### config.mk
export PLATFORM = ihp-sg13g2
export DESIGN_NAME = text_uart_tx
export DESIGN_NICKNAME = d
export VERILOG_FILES = /design/src/rtl/text_uart_tx.sv
export SDC_FILE = /design/constraint.sdc
export NUM_CORES = 1
export LEC_CHECK = 0
export ABC_AREA = 1
export CAP_MARGIN = 20
export CORE_MARGIN = 22
export CORE_UTILIZATION = 60
export CTS_CLUSTER_SIZE = 5
export DETAILED_ROUTE_END_ITERATION = 10
export DONT_BUFFER_PORTS = 1
export GPL_TIMING_DRIVEN = 0
export HOLD_SLACK_MARGIN = 0.05
export PLACE_DENSITY_LB_ADDON = 0.1
export SLEW_MARGIN = 5
export SYNTH_ARGS = -nofsm -noshare
export SYNTH_HDL_FRONTEND = slang
export SYNTH_SLANG_ARGS = --single-unit
### constraint.sdc
create_clock -name clk -period 1.7 [get_ports clk]
set_input_delay 0.085 -clock clk [delete_from_list [all_inputs] [get_ports clk]]
set_output_delay 0.085 -clock clk [all_outputs]
set_load 0.03 [all_outputs]
### src/rtl/text_uart_tx.sv
// -----------------------------------------------------------------------------
// text_uart_tx
//
// Last stage of the text link before the board's serial pin. Decrypted 7-bit
// characters arrive on a valid/ready handshake, are buffered in a small FIFO,
// and are serialised LSB first in a fixed 10-bit frame:
//   start(0), data[0]..data[6], bit 8, stop(1)
// Bit 8 is 0 (8N1 with MSB 0) unless TEXT_PARITY_EN is defined, in which case
// it carries even parity over the character (7E1). Frame length and timing
// are identical in both builds.
//
// Build option:
//   TEXT_PARITY_EN  - when defined, bit 8 of every frame is ^data.
//
// Parameters:
//   n             character width, only 7 is meaningful for the 10-bit frame
//   DEPTH         FIFO depth in characters, power of 2, >= 2
//   CLKS_PER_BIT  clk cycles per UART bit, >= 2
//
// Ports:
//   clk         system clock, rising edge
//   rst         asynchronous active-low reset
//   data_in     character from the decrypt stage
//   in_valid    data_in holds a character this cycle
//   in_ready    FIFO has room (registered count < DEPTH)
//   tx          UART line, idles high, registered
//   busy        a frame is in progress
//   fifo_count  characters currently buffered
//   overflow    sticky: a write was attempted while in_ready was low
// -----------------------------------------------------------------------------
module text_uart_tx #(
  parameter int n            = 7,
  parameter int DEPTH        = 8,
  parameter int CLKS_PER_BIT = 434
) (
  input  logic                   clk,
  input  logic                   rst,
  input  logic [n-1:0]           data_in,
  input  logic                   in_valid,
  output logic                   in_ready,
  output logic                   tx,
  output logic                   busy,
  output logic [$clog2(DEPTH):0] fifo_count,
  output logic                   overflow
);

  localparam int PW = $clog2(DEPTH);
  localparam int BW = $clog2(CLKS_PER_BIT);
  localparam logic [BW-1:0] BAUD_LAST  = BW'(CLKS_PER_BIT - 1);
  localparam logic [PW:0]   FULL_COUNT = (PW + 1)'(DEPTH);

  typedef enum logic [1:0] {
    S_IDLE,
    S_START,
    S_DATA,
    S_STOP
  } state_t;

  // FIFO storage and bookkeeping
  logic [n-1:0]  mem [DEPTH];
  logic [PW-1:0] wr_ptr_reg;
  logic [PW-1:0] rd_ptr_reg;
  logic [PW:0]   count_reg;
  logic          overflow_reg;

  // Serialiser
  state_t        state_reg;
  logic [BW-1:0] baud_reg;
  logic [2:0]    bit_idx_reg;
  logic [7:0]    shift_reg;
  logic          tx_reg;
  logic          busy_reg;

  logic          push;
  logic          pop;
  logic          frame_end;
  logic [n-1:0]  head;
  logic [7:0]    payload;

  assign in_ready   = (count_reg < FULL_COUNT);
  assign push       = in_valid && in_ready;
  assign frame_end  = (state_reg == S_STOP) && (baud_reg == BAUD_LAST);
  // A new frame is loaded either from idle or straight out of a stop bit,
  // which is what makes back-to-back frames gapless.
  assign pop        = (count_reg != '0) && ((state_reg == S_IDLE) || frame_end);
  assign head       = mem[rd_ptr_reg];

  // The 8 bits clocked out during the DATA state: character then bit 8.
  generate
    for (genvar gi = 0; gi < 7; gi++) begin : g_payload
      assign payload[gi] = head[gi];
    end
  endgenerate

`ifdef TEXT_PARITY_EN
  assign payload[7] = ^head[6:0];
`else
  assign payload[7] = 1'b0;
`endif

  // FIFO write port. The array is left unreset so it maps onto RAM.
  always_ff @(posedge clk) begin
    if (push) begin
      mem[wr_ptr_reg] <= data_in;
    end
  end

  // FIFO pointers, occupancy and the sticky overflow flag
  always_ff @(posedge clk or negedge rst) begin
    if (!rst) begin
      wr_ptr_reg   <= '0;
      rd_ptr_reg   <= '0;
      count_reg    <= '0;
      overflow_reg <= 1'b0;
    end else begin
      if (push) begin
        wr_ptr_reg <= wr_ptr_reg + 1'b1;
      end
      if (pop) begin
        rd_ptr_reg <= rd_ptr_reg + 1'b1;
      end
      case ({push, pop})
        2'b10:   count_reg <= count_reg + 1'b1;
        2'b01:   count_reg <= count_reg - 1'b1;
        default: count_reg <= count_reg;
      endcase
      if (in_valid && !in_ready) begin
        overflow_reg <= 1'b1;
      end
    end
  end

  // Frame FSM. tx is registered and always holds the level of the bit the
  // FSM is currently in, so each transition also loads the next line level.
  always_ff @(posedge clk or negedge rst) begin
    if (!rst) begin
      state_reg   <= S_IDLE;
      baud_reg    <= '0;
      bit_idx_reg <= '0;
      shift_reg   <= '0;
      tx_reg      <= 1'b1;
      busy_reg    <= 1'b0;
    end else begin
      case (state_reg)
        S_IDLE: begin
          baud_reg <= '0;
          tx_reg   <= 1'b1;
          if (pop) begin
            state_reg <= S_START;
            shift_reg <= payload;
            tx_reg    <= 1'b0;
            busy_reg  <= 1'b1;
          end
        end

        S_START: begin
          if (baud_reg == BAUD_LAST) begin
            baud_reg    <= '0;
            bit_idx_reg <= '0;
            state_reg   <= S_DATA;
            tx_reg      <= shift_reg[0];
          end else begin
            baud_reg <= baud_reg + 1'b1;
          end
        end

        S_DATA: begin
          if (baud_reg == BAUD_LAST) begin
            baud_reg <= '0;
            if (bit_idx_reg == 3'd7) begin
              state_reg <= S_STOP;
              tx_reg    <= 1'b1;
            end else begin
              // Shift right so the next bit to send is always at [0].
              bit_idx_reg <= bit_idx_reg + 3'd1;
              shift_reg   <= {1'b0, shift_reg[7:1]};
              tx_reg      <= shift_reg[1];
            end
          end else begin
            baud_reg <= baud_reg + 1'b1;
          end
        end

        S_STOP: begin
          if (baud_reg == BAUD_LAST) begin
            baud_reg <= '0;
            if (pop) begin
              state_reg <= S_START;
              shift_reg <= payload;
              tx_reg    <= 1'b0;
            end else begin
              state_reg <= S_IDLE;
              tx_reg    <= 1'b1;
              busy_reg  <= 1'b0;
            end
          end else begin
            baud_reg <= baud_reg + 1'b1;
          end
        end

        default: begin
          state_reg <= S_IDLE;
          baud_reg  <= '0;
          tx_reg    <= 1'b1;
          busy_reg  <= 1'b0;
        end
      endcase
    end
  end

  assign tx         = tx_reg;
  assign busy       = busy_reg;
  assign fifo_count = count_reg;
  assign overflow   = overflow_reg;

endmodule

; ---- After elaboration in Yosys (flattened, before gate mapping)
; Memories as Yosys holds them, arrays and structs flattened.
; Cells that the tools add are included.
[word_totals]
regBits = 35
mem_bits_rw = 56
inputBits = 10
out_inout_bits = 8
n_memories = 1
[op_classes]
add_sub_neg = 6
magnitude_cmp = 1
eq_ne = 14
n_mux = 31
reduce_logical = 18
[mem_list]
columns = memory, depth, word_bits, read_ports, rd_ports_with_merged_regs, write_ports, line
row1 = mem, 8, 7, 1, 0, 1, 60  ; logic [n-1:0] mem [DEPTH];
[ops]
columns = cell, count
row1 = $mux W8, 4
row2 = $pmux W8 S3, 1
row3 = $pmux W9 S2, 1
row4 = $ne A2 B2 Y1 const B, 6
row5 = $reduce_and A4 Y1, 3
row6 = $mux W1, 11
row7 = $mux W2, 5
row8 = $add A3 B1 Y3 const B, 3
row9 = $add A9 B1 Y9 const B, 1
row10 = $eq A9 B9 Y1 const B, 1
row11 = $mux W3, 3
row12 = $mux W9, 1
row13 = $pmux W2 S4, 1
row14 = $pmux W4 S2, 1
row15 = $eq A2 B2 Y1 const B, 3
row16 = $pmux W3 S2, 1
row17 = $reduce_bool A2 Y1, 3
row18 = $reduce_and A5 Y1, 1
row19 = $add A4 B1 Y4 const B, 1
row20 = $eq A2 B1 Y1 const B, 2
row21 = $logic_and A1 B1 Y1, 4
row22 = $lt A4 B4 Y1 const B, 1
row23 = $pmux W1 S4, 1
row24 = $reduce_bool A4 Y1, 1
row25 = 10 further kinds, 10

; ---- Logic depth before layout (Yosys ltp)
; Gate-level depths: netlist of the first run.
[depth]
word_depth = 7
ltp_mapped = 15
ltp_nobuf = 15

; ---- Worst setup path before layout of the first run
; OpenSTA, ideal clock, no wires.
[synth_timing]
path_type = register to register
start = register count_reg[3] (netlist: fifo_count[3])
end = register count_reg[3] (netlist: fifo_count[3])
setup_time_ps = 118
arrival_time_ps = 1294
required_time_ps = 1582
path_slack_ps = 288
path_stages_with_launch = 10
path_buffers = 0
period_less_slack_ps = 1412
path_cell_list = dfrbpq_1 -> inv_1 -> nand4_1 -> nand4_1 -> nand2b_1 -> nand2_2 -> nand3_1 -> nand2_1 -> nand2_1 -> nand2_2
[synth_between]
elab_chain_cells = 4
elab_cells_between_ends = 10
cone_classes = add/sub: 2 / order compare: 1 / eq/ne: 2 / mux: 1 / reduce/logical: 4
[synth_lines]
columns = element, line
row1 = "start, declared", 63  ; logic [PW:0] count_reg;
row2 = "start signal, assigned", 123  ; 2'b10: count_reg <= count_reg + 1'b1;
row3 = "start signal, assigned", 124  ; 2'b01: count_reg <= count_reg - 1'b1;
row4 = "start signal, assigned", 125  ; default: count_reg <= count_reg;
row5 = $lt A4 B4 Y1 *, 80  ; assign in_ready = (count_reg < FULL_COUNT);
row6 = net in_ready, 40  ; output logic in_ready,
row7 = $logic_and A1 B1 Y1 *, 81  ; assign push = in_valid && in_ready;
row8 = $eq A2 B1 Y1 / $eq A2 B2 Y1 (equally long branches), 122  ; case ({push, pop})
row9 = $pmux W4 S2 / $reduce_bool A2 Y1 (equally long branches), n/a
; The timed path passes the listed nets; every way through them passes the cells marked *.
; A chain may end at the register's enable or synchronous reset.

; ---- Worst setup path in the final report of the first run
[layout_timing]
start = register rd_ptr_reg[1]
end = register shift_reg[3]
[layout_between]
elab_chain_cells = 4
[layout_lines]
columns = element, line
row1 = "start, declared", 62  ; logic [PW-1:0] rd_ptr_reg;
row2 = "start signal, assigned", 120  ; rd_ptr_reg <= rd_ptr_reg + 1'b1;
row3 = $mem_v2 Z8 W7 *, n/a
row4 = $mux W8 *, "148, 187"
row5 = $mux W8, 185  ; if (baud_reg == BAUD_LAST) begin
row6 = $pmux W8 S3 *, 144  ; case (state_reg)
row7 = "end signal, assigned", 150  ; shift_reg <= payload;
row8 = "end signal, assigned", 176  ; shift_reg <= {1'b0, shift_reg[7:1]};
row9 = "end signal, assigned", 189  ; shift_reg <= payload;
row10 = "end, declared", 70  ; logic [7:0] shift_reg;
; Every way passes the cells marked *; elsewhere a longest branch is shown, timed or not. The select of a mux whose other input is x is not followed.

==> results of run 1 <==
[what timing repair did]
action	in CTS	in global routing
setup buffers	5	7
pin swaps	2	2
setup endpoints to repair	19	35
hold buffers	9	0
gates resized for setup	6	5
gates cloned	0	0
hold endpoints to repair	93	0
[report_power, final]
part	total [W]	internal [W]	switching, W
Clock	0.00123	0.000719	0.000513
Combinational	0.0000929	0.0000306	0.0000622
Sequential	0.00287	0.00286	0.0000137
Total	0.00420	0.00361	0.000589
[per-stage QoR]
| stage | setup WS (ns) | instances | total power (W) |
|---|---|---|---|
| after floorplan | 0.288 | 524 | 0.00294 |
| after global placement | -0.0846 | 524 | 0.00296 |
| after detailed placement | -0.181 | 541 | 0.00296 |
| after CTS | 0.0287 | 578 | 0.00421 |
| after global routing | -0.00202 | 591 | 0.00430 |
| final | 0.126 | 591 | 0.00420 |
[cells by family after synthesis]
group | after synthesis
mux | 3
buf+inv | 64
other cells | 1
compound gates | 121
simple gates | 184
xor+xnor | 6
flops | 90
[worst min path at each step]
stage / slack, ns / cells past startpoint / end
3_5_place_dp: 0.19 / 2 / mem[5][0]$_DFFE_PP_
3_3_place_gp: 0.19 / 2 / mem[5][0]$_DFFE_PP_
6_report: 0.24 / 3 / mem[5][1]$_DFFE_PP_
2_1_floorplan: 0.18 / 0 / baud_reg[0]$_DFF_PN0_
5_1_grt: 0.23 / 3 / mem[5][2]$_DFFE_PP_
4_1_cts: 0.23 / 3 / mem[5][0]$_DFFE_PP_
[per-layer routing]
metal | vias to the layer above | wire length [µm] | GRT usage (%)
Metal1 | 1827 | - | -
Metal2 | 1538 | 6830 | 19.0
Metal3 | 92 | 5810 | 11.9
Metal4 | 0 | 517 | 0.114
Metal5 | - | 0 | 0
[synthesized netlist by cell type (all sizes together)]
cell / instances
nand2: 77
inv: 49
buf: 15
nor3: 10
o21ai: 60
nor2: 45
nor2b: 9
nand3: 20
and3: 1
a221oi: 9
nand3b: 1
a21o: 1
tiehi: 1
xnor2: 6
nand2b: 17
a22oi: 11
nand4: 4
dfrbpq: 90
mux2: 3
a21oi: 40
[layout make-up]
class                           instances  share of cell area (%)
Sequential cell                        90                    49.5
Multi-Input combinational cell        314                    32.1
Timing Repair Buffer                   44                    4.75
Tie cell                               56                    4.56
Clock buffer                           17                    4.40
Inverter                               49                    3.06
Buffer                                 15                    1.24
Clock inverter                          6                   0.367
[worst max-delay path: stages (launching register included)]
cell      delay (ns)
dfrbpq_1        0.29
inv_1           0.13
buf_2           0.17
nor2_2          0.13
buf_1           0.14
buf_1           0.18
a221oi_1        0.13
a22oi_1         0.13
a21oi_1         0.09
a21oi_1         0.07
==> summary.txt, run 1 <==
STA
  • Slew at the pin with the worst max-slew slack: 0.276 ns
  • Max frequency: 635 MHz
  • Slew HR: 89.0%
  • Final setup violation count: 0
  • Worst Clk Skew: 0.00662 ns
  • Final Max Tran Viols: 0
  • Hold_ws: 0.244 ns
  • TNS Setup: 0 ns
  • Fin. Hold Viols: 0
  • Pins over their fanout limit: 1
  • Post-route clock period utilization: 92.6%
  • Post-route minimum period: 1.57 ns

Finish
  • Cell area after layout: 8910 µm²
  • Register Area: 4410 µm²
  • Most frequent cells in the layout: dfrbpq_1 (89), nand2_1 (67), o21ai_1 (60)
  • Multi-input logic area: 2860 µm²
  • Max reg flops: 56
  • N_diodes: 0
  • Nets: 597
  • Util after Layout: 72.3%
  • P&R area growth vs syn: 16.7%
  • Share of cells above drive strength 1: 7.95%
  • Most common cell after layout, fill and taps aside: dfrbpq_1
  • Filler cell count: 549

Die
  • Row count: 29
  • Die area: 24,600 µm²
  • Die height: 157 µm
  • Die Wd: 157 µm
  • Initial core utilization: 62.0%
  • Core area: 12,300 µm²
  • I/O Pins: 18
  • Tap Count: 0

Worst setup path
  • CP Launch Type: register
  • Reg2reg end: shift_reg[3]$_DFFE_PN0P_
  • Register-to-Register Path Depth: 9
  • R2R setup slack: 0.13 ns
  • Critical path peak fanout: 8
  • Crit path to: shift_reg[3]$_DFFE_PN0P_
  • Reg2reg start: rd_ptr_reg[1]$_DFFE_PN0P_
  • WS Path Type: reg2reg
  • CP startpoint: rd_ptr_reg[1]$_DFFE_PN0P_
  • Critical Path AT: 1.78 ns
  • Worst Path Required: 1.91 ns
  • CP Capture Type: register

Synth
  • Simple-gate share of the synthesized area: 19.8%
  • Post-Syn Instances: 469
  • Top post-synthesis cells by area: dfrbpq_1 (58%), o21ai_1 (7.1%), nand2_1 (6.4%)
  • Xor and xnor area share after synthesis: 1.14%
  • Post-synthesis compound-gate area fraction: 15.4%
  • Library cells used by synthesis: 26
  • Syn avg cell area: 16.3 µm²
  • Register area share after synthesis: 57.8%
  • Top cell type's share of synthesized area: 57.8%
  • Yosys warnings: 1
  • Yosys top cell by area: dfrbpq_1
  • Largest family of logic cells by synthesized area: simple AND/OR/NAND/NOR gates
  • Mux cell area share after synthesis: 0.713%
  • Post-Syn Area: 7630 µm²
  • #FFs+latches synth: 90

Drt
  • Post-DRT Antenna Nets: 0
  • Via count: 3,457
  • Routed WL: 13.2 mm
  • DRT Pass-1 Iters: 4
  • WL/cell: 22.3 µm
  • Via/cell ratio: 5.85
  • Initial DRC count: 148
  • DR DRC count: 0

GRT
  • Number of global-route vias before repair: 3,413
  • Largest net degree at the start of global routing: 35
  • Global-route wire length before repair: 21.0 mm
  • Global Route Usage Sum: 7.56%
  • Initial antenna violation count: 0
  • Grt ovf: 0

CTS
  • Clock transition at path regs: 0.03 ns
  • CTS tree: built
  • CTS buffer count: 17
  • Later-pin clock latency in the skew report: 0.33 ns
  • CTS Sinks: 90
  • Max Root-Sink Buffers: 2
  • CTS root buffer: buf_4
  • H-tree Lvls: 4

Placement
  • Area post-placement: 8150 µm²
  • DP HPWL: 9.35 mm
  • # port buffers: 0
  • Gp weighted congestion: 0.468

Status
  • Status: finished with violations
  • Violated checks: max-fanout violations

Power
  • Peak VDD IR: 5530 µV
  • PwrDens: 471 nW/µm²
  • P_leak: 261 nW

Min path
  • Hold WC Path Type: in2reg
  • Hold path startpoint: data_in[1]

Job
  • Max-cap violations: 0
Note: power is estimated with default switching activity, not from simulation.
==> run 2: changes to the inputs <==
- ABC_AREA: 1 -> 0
==> run 2 against run 1 <==
  * The flow still finishes with violations (max-fanout violations)
  * Hold slack worse by 0.010 ns
  * Via count is 22% lower
  * Count of clock-buffer cells in the layout stayed put
  * Cell count is 27% lower
  * Synthesized cell count is 29% lower
  * Combinational power is 18% higher
  * Sequential power is 2% higher
  * Critical endpoint is now shift_reg[5]$_DFFE_PN0P_
  * Register-to-register slack worse by 0.02 ns
  * Core utilization is 1.3 points lower
  * Die area is 1.6% higher
==> summary.txt, run 2 <==
Drt
  • Via count: 2,695 (-22%)
  • Post-DRT Antenna Nets: 0 (unchanged)
  • DR DRC count: 0 (unchanged)
  • Via/cell ratio: 6.21 (+6.2%)
  • DRT Pass-1 Iters: 5 (+1)
  • Initial DRC count: 108 (-27%)
  • Routed WL: 11.7 mm (-11%)
  • WL/cell: 26.8 µm (+21%)

Synth
  • Syn avg cell area: 23.3 µm² (+43%)
  • Mux cell area share after synthesis: 22.2% (+21 points)
  • Post-Syn Area: 7800 µm² (+2.3%)
  • Library cells used by synthesis: 36 (+38%)
  • Xor and xnor area share after synthesis: 3.16% (+2.0 points)
  • #FFs+latches synth: 90 (unchanged)
  • Top post-synthesis cells by area: dfrbpq_1 (57%), mux2_1 (15%), mux4_1 (6.8%)
  • Most common cell in the synthesized netlist: dfrbpq_1
  • Register area share after synthesis: 56.5% (-1.3 points)
  • Largest family of logic cells by synthesized area: multiplexers
  • Yosys warnings: 1 (unchanged)
  • Post-synthesis compound-gate area fraction: 5.18% (-10 points)
  • Dominant synthesized flop cell: dfrbpq_1
  • Top cell type's share of synthesized area: 56.5% (-1.3 points)
  • Top post-synthesis cells by count: dfrbpq_1 (90), mux2_1 (66), nor2_1 (23)
  • Simple-gate share of the synthesized area: 10.0% (-9.8 points)
  • Yosys top cell by area: dfrbpq_1
  • Post-Syn Instances: 335 (-29%)

Worst setup path
  • Critical path peak fanout: 8 (unchanged)
  • CP Launch Type: register
  • Worst Path Required: 1.93 ns (+0.02 ns)
  • Critical Path AT: 1.82 ns (+0.04 ns)
  • Bufs and invs on worst path: 3 (-1)
  • Delay-heaviest family, CP: buffers and inverters
  • Register-to-Register Path Depth: 8 (-1)
  • Most frequent cell on the critical path: a21oi_1
  • CP Depth: 8 (-1)
  • WS Path Type: reg2reg
  • CP peak stage delay: 0.33 ns (+0.04 ns)
  • CP Capture Type: register
  • CP cell instances: buf_2, buf_8, buf_1, mux4_1, and2_1, a21oi_1, a21oi_1, mux2_1
  • CP max stage cell: buf_1

STA
  • Pins over their fanout limit: 1 (unchanged)
  • Final Max Tran Viols: 0 (unchanged)
  • Post-route clock period utilization: 93.5% (+0.89 points)
  • Slew HR: 76.7% (-12 points)
  • Slew at the pin with the worst max-slew slack: 0.585 ns (+0.309 ns)
  • Final setup violation count: 0 (unchanged)
  • RSZ-0062 raised after global routing: no
  • Fin. Hold Viols: 0 (unchanged)
  • Worst Clk Skew: 0.00486 ns (-0.00175 ns)
  • Max frequency: 629 MHz (-0.95%)
  • Post-route minimum period: 1.59 ns (+0.0151 ns)
  • TNS Setup: 0 ns (unchanged)

GRT
  • Largest net degree at the start of global routing: 35 (unchanged)
  • Grt ovf: 0 (unchanged)
  • Global-route wire length before repair: 18.5 mm (-12%)
  • Initial antenna violation count: 0 (unchanged)
  • Global Route Usage Sum: 6.79% (-0.77 points)
  • Number of global-route vias before repair: 2,840 (-17%)

Placement
  • Gp weighted congestion: 0.467 (-0.28%)
  • Area post-placement: 8250 µm² (+1.2%)
  • Cells after DPL: 397 (-27%)
  • # port buffers: 0 (unchanged)
  • DP HPWL: 8.06 mm (-14%)

Power
  • PwrDens: 483 nW/µm² (+2.5%)
  • Internal power: 0.00365 W (+1.4%)
  • P_leak: 283 nW (+8.6%)
  • Sw power: 0.000622 W (+5.5%)
  • Switching Share: 14.5% (+0.49 points)
  • Peak VDD IR: 7640 µV (+38%)
  • Gate power share: 2.6% (+0.4 points)
  • Clock Power Share: 29.2% (-0.2 points)
  • Part of the power in registers: 68.2% (-0.2 points)

Finish
  • Most common cell after layout, fill and taps aside: dfrbpq_1
  • P&R area growth vs syn: 13.6%
  • N_diodes: 0 (unchanged)
  • Final instance count without filler cells: 434 (-27%)
  • Most frequent cells in the layout: dfrbpq_1 (90), mux2_1 (66), tiehi (56)
  • Max reg flops: 56 (unchanged)
  • Filler cell count: 519 (-5.5%)
  • Share of cells above drive strength 1: 8.53% (+0.57 points)
  • Nets: 440 (-26%)
  • Cell area after layout: 8860 µm² (-0.53%)

Die
  • Row count: 29 (unchanged)
  • Tap Count: 0 (unchanged)
  • Initial core utilization: 62.6% (+0.60 points)
  • Core area: 12,500 µm² (+1.3%)
  • Die Wd: 158 µm (+0.81%)
  • Die area: 25,000 µm² (+1.6%)
  • Die height: 158 µm (+0.81%)
  • I/O Pins: 18 (unchanged)

CTS
  • CTS buffer count: 17 (unchanged)
  • Later-pin clock latency in the skew report: 0.34 ns (about the same)
  • H-tree Lvls: 4 (unchanged)
  • Post-cts resize count: 0 (-6)
  • CTS root buffer: buf_4
  • CTS Sinks: 90 (unchanged)
  • Clock transition at path regs: 0.04 ns (about the same)
  • CTS tree: built
  • Max Root-Sink Buffers: 2 (unchanged)

Status
  • Status: finished with violations
  • Violated checks: max-fanout violations

Min path
  • Hold depth: 3 (unchanged)
  • Hold WC Path Type: in2reg

Job
  • Max-cap violations: 0 (unchanged)
[run 2: cell types whose count changed in the layout (fill, tap and decap cells not counted), sizes merged, moves of 8 or more]
cell | before | now
inv | 55 | 15
a21oi | 40 | 19
nand2b | 17 | 7
and2 | 0 | 11
o21ai | 60 | 15
nand3 | 20 | 3
nor2 | 45 | 23
mux4 | 0 | 14
nand2 | 77 | 11
a221oi | 9 | 1
mux2 | 3 | 66
buf | 67 | 43
[run 2: worst min-delay path: cells and delay by family]
kind	cells	cell delay, ns
buf+inv	1	0.24
simple gates	1	0.03
mux	1	0.19
[run 2: metrics by stage]
stage / setup WS [ns] / utilization, % / total power [W] / hold WS (ns)
final: 0.110 / 71.0 / 0.00428 / 0.234
after global routing: 0.0260 / 71.0 / 0.00439 / 0.241
after CTS: 0.114 / 70.8 / 0.00429 / 0.252
after detailed placement: 0.112 / 66.2 / 0.00302 / 0.198
after global placement: 0.180 / 65.8 / 0.00301 / 0.197
after floorplan: 0.478 / - / 0.00300 / 0.182
[run 2: cells by family after synthesis]
group           count (synthesis)
mux                            80
buf+inv                        24
flops                          90
other cells                     1
compound gates                 42
simple gates                   81
xor+xnor                       17
[run 2: final cells by class]
type | count | area [µm²] | share of cell area, %
buffer | 15 | 172 | 1.95
clock buffer | 17 | 392 | 4.42
clock inverter | 6 | 32.7 | 0.369
inverter | 9 | 49.0 | 0.553
multi-input combinational | 220 | 3160 | 35.7
sequential | 90 | 4410 | 49.8
tie | 56 | 406 | 4.59
timing repair buffer | 21 | 234 | 2.64
[run 2: timing repair]
action | in CTS | in global routing
setup endpoints to repair | 0 | 0
hold endpoints to repair | 95 | 0
hold buffers | 9 | 0
setup buffers | 0 | 0
[run 2: layer usage]
| layer | share of wire, % | global-route usage (%) | wire length, µm |
|---|---|---|---|
| Metal3 | 41 | 10.1 | 4770 |
| Metal5 | 0 | 0 | 0 |
| Metal4 | 1.4 | 0 | 160 |
| Metal2 | 58 | 18.1 | 6720 |
[run 2: worst paths after layout]
path                                                    to                  startpoint  slack, ns
worst min register to register  bit_idx_reg[1]$_DFFE_PN0P_  bit_idx_reg[1]$_DFFE_PN0P_       0.31
worst max register to register    shift_reg[5]$_DFFE_PN0P_   rd_ptr_reg[1]$_DFFE_PN0P_       0.11
min in group asynchronous         state_reg[1]$_DFFE_PN0P_                         rst       0.44
worst min-delay path                   mem[6][4]$_DFFE_PP_                    in_valid       0.23
worst max-delay path              shift_reg[5]$_DFFE_PN0P_   rd_ptr_reg[1]$_DFFE_PN0P_       0.11
max in group asynchronous        fifo_count[1]$_DFFE_PN0P_                         rst       0.70
[run 2: power by group through the flow]
stage	combinational, W	clock (W)	sequential [W]
2_1_floorplan	0.0000641	0	0.00294
3_3_place_gp	0.0000683	0	0.00295
3_5_place_dp	0.0000715	0	0.00295
4_1_cts	0.000105	0.00127	0.00292
5_1_grt	0.000122	0.00135	0.00292
6_report	0.000110	0.00125	0.00292
==> run 3: changes to the inputs <==
- CELL_PAD_IN_SITES_DETAIL_PLACEMENT: default -> 0
- CELL_PAD_IN_SITES_GLOBAL_PLACEMENT: default -> 1
- CORE_UTILIZATION: 60 -> 53
- CTS_CLUSTER_DIAMETER: default -> 100
==> run 3 against run 2 <==
  * The flow still finishes with violations (max-fanout violations)
  * Via count hardly changed
  * Global-route usage shrank 0.34 points
  * Sequential share of layout area hardly changed
  * Register-to-register slack improved by 0.04 ns
  * Critical path type unchanged
  * First-iteration DRC count increased by 42%
  * Sequential power is essentially flat
  * Critical endpoint is now mem[3][0]$_DFFE_PP_
  * Clock skew down 0.0017 ns
  * Hold slack gained 0.0042 ns
  * Critical path depth fell by 4
  * Die area rose by 9.5%
==> summary.txt, run 3 (synthesis results as in run 2) <==
Finish
  • Util after Layout: 62.5% (-8.5 points)
  • Most common cell after layout, fill and taps aside: dfrbpq_1
  • Filler cell count: 685 (+32%)
  • Share of cells above drive strength 1: 8.76% (+0.23 points)
  • Final instance count without filler cells: 434 (unchanged)
  • Max reg flops: 56 (unchanged)
  • Most frequent cells in the layout: dfrbpq_1 (90), mux2_1 (66), tiehi (56)
  • P&R area growth vs syn: 13.6% (about the same)
  • N_diodes: 0 (unchanged)
  • Nets: 440 (unchanged)
  • Multi-input logic area: 3160 µm² (unchanged)
  • Register Area: 4410 µm² (unchanged)

Drt
  • Via/cell ratio: 6.21 (about the same)
  • Initial DRC count: 153 (+42%)
  • Post-DRT Antenna Nets: 0 (unchanged)
  • WL/cell: 28.4 µm (+5.8%)
  • DRT Pass-1 Iters: 4 (-1)
  • Routed WL: 12.3 mm (+5.8%)
  • DR DRC count: 0 (unchanged)
  • Via count: 2,697 (+0.074%)

CTS
  • CTS root buffer: buf_4
  • Max Root-Sink Buffers: 2 (unchanged)
  • Post CTS Setup Buffer Count: 0 (unchanged)
  • CTS tree: built
  • CTS buffer count: 17 (unchanged)
  • Later-pin clock latency in the skew report: 0.33 ns (about the same)
  • H-tree Lvls: 4 (unchanged)
  • Clock transition at path regs: 0.04 ns (about the same)
  • CTS Sinks: 90 (unchanged)

STA
  • RSZ-0062 raised after global routing: no
  • Slew at the pin with the worst max-slew slack: 0.676 ns (+0.0915 ns)
  • Hold_ws: 0.239 ns (+0.00415 ns)
  • Pins over their fanout limit: 1 (unchanged)
  • TNS Setup: 0 ns (unchanged)
  • Slew HR: 73.0% (-3.6 points)
  • Fin. Hold Viols: 0 (unchanged)
  • Final Max Tran Viols: 0 (unchanged)
  • Post-route minimum period: 1.55 ns (-0.0359 ns)
  • Worst Clk Skew: 0.00313 ns (-0.00173 ns)
  • Final setup violation count: 0 (unchanged)
  • Max frequency: 644 MHz (+2.3%)
  • Post-route clock period utilization: 91.4% (-2.1 points)

Die
  • I/O Pins: 18 (unchanged)
  • Core area: 14,200 µm² (+14%)
  • Die area: 27,300 µm² (+9.5%)
  • Tap Count: 0 (unchanged)
  • Initial core utilization: 55.0% (-7.5 points)
  • Row count: 31 (+6.9%)
  • Die Wd: 165 µm (+4.6%)
  • Die height: 165 µm (+4.6%)

Power
  • Part of the power in registers: 68.1% (about the same)
  • PwrDens: 483 nW/µm² (+0.11%)
  • Gate power share: 2.6% (about the same)
  • Switching Share: 14.7% (+0.12 points)
  • Internal power: 0.00365 W (about the same)
  • Sw power: 0.000628 W (+0.96%)
  • Clock Power Share: 29.3% (about the same)
  • Peak VDD IR: 3020 µV (-61%)
  • P_leak: 384 nW (+35%)

GRT
  • Grt ovf: 0 (unchanged)
  • Number of global-route vias before repair: 2,868 (+0.99%)
  • Global Route Usage Sum: 6.45% (-0.34 points)
  • Global-route wire length before repair: 19.3 mm (+4.4%)
  • Routing usage on Metal2: 17.9% (-0.17 points)
  • Top Usage Layer GRT: Metal2
  • Largest net degree at the start of global routing: 35 (unchanged)
  • Grt Metal3 use: 8.99% (-1.1 points)
  • Initial antenna violation count: 0 (unchanged)
  • Metal4 Use GR: 0% (unchanged)

Worst setup path
  • CP Capture Type: register
  • WS Path Type: reg2reg
  • Bufs and invs on worst path: 1 (-2)
  • CP max stage cell: nor3_2
  • CP peak stage delay: 0.42 ns (+0.09 ns)
  • R2R setup slack: 0.15 ns (+0.04 ns)
  • Critical path peak fanout: 9 (+1)
  • CP cell instances: inv_1, nand2_2, nor3_2, mux2_1
  • CP Launch Type: register
  • Delay-heaviest family, CP: simple AND/OR/NAND/NOR gates
  • Worst Path Required: 1.92 ns (about the same)
  • Critical Path AT: 1.77 ns (-0.05 ns)

Status
  • Violated checks: max-fanout violations
  • Status: finished with violations

Placement
  • # port buffers: 0 (unchanged)
  • Gp weighted congestion: 0.462 (-0.94%)
  • Cells after DPL: 397 (unchanged)
  • DP HPWL: 8.41 mm (+4.3%)

Min path
  • Hold WC Path Type: in2reg

Job
  • Max-cap violations: 0 (unchanged)
[run 3: cell types whose count changed in the layout (fill, tap and decap cells not counted)]
cell	change
buf_1	-1
buf_2	+1
[run 3: per-layer routing]
metal / routed length [µm] / up-vias
Metal3: 4980 / 37
Metal5: 0 / -
Metal1: - / 1417
Metal4: 290 / 0
Metal2: 7060 / 1243
[run 3: cell type report]
type	count	area share [%]
Clock inverter	6	0.369
Tie cell	56	4.59
Timing Repair Buffer	21	2.66
Inverter	9	0.553
Multi-Input combinational cell	220	35.7
Buffer	15	1.95
Clock buffer	17	4.42
Sequential cell	90	49.8
[run 3: worst paths after layout]
kind,start,to,cells past startpoint
min in group asynchronous,rst,state_reg[0]$_DFFE_PN0P_,2
hold / removal,in_valid,mem[6][6]$_DFFE_PP_,3
setup / recovery,fifo_count[3]$_DFFE_PN0P_,mem[3][0]$_DFFE_PP_,4
hold reg to reg,bit_idx_reg[1]$_DFFE_PN0P_,bit_idx_reg[1]$_DFFE_PN0P_,2
max in group asynchronous,rst,baud_reg[4]$_DFF_PN0_,3
setup reg to reg,fifo_count[3]$_DFFE_PN0P_,mem[3][0]$_DFFE_PP_,4
[run 3: power by group through the flow]
stage	Clock, W	Combinational, W	Sequential, W
floorplan	0	0.0000641	0.00294
global placement	0	0.0000686	0.00295
detailed placement	0	0.0000719	0.00295
CTS	0.00128	0.000105	0.00292
global route	0.00136	0.000123	0.00292
finish	0.00126	0.000111	0.00292
[run 3: tightest hold or removal path, cell delays in order]
cell and delay, ns:
nand4_1 0.03, buf_1 0.24, mux2_1 0.19
[run 3: metrics by stage]
stage / cell area (µm²) / setup WS, ns / total power (W)
finish: 8860 / 0.146 / 0.00428
global route: 8860 / 0.00175 / 0.00440
global placement: 8200 / 0.142 / 0.00301
CTS: 8820 / 0.0616 / 0.00430
detailed placement: 8250 / 0.0696 / 0.00302
floorplan: 8200 / 0.478 / 0.00300
[run 3: repair_timing]
| item | CTS | global route |
|---|---|---|
| gates resized for setup | 0 | 1 |
| hold endpoints to repair | 95 | 0 |
| endpoints found under the setup margin | 0 | 1 |
| hold buffers | 9 | 0 |
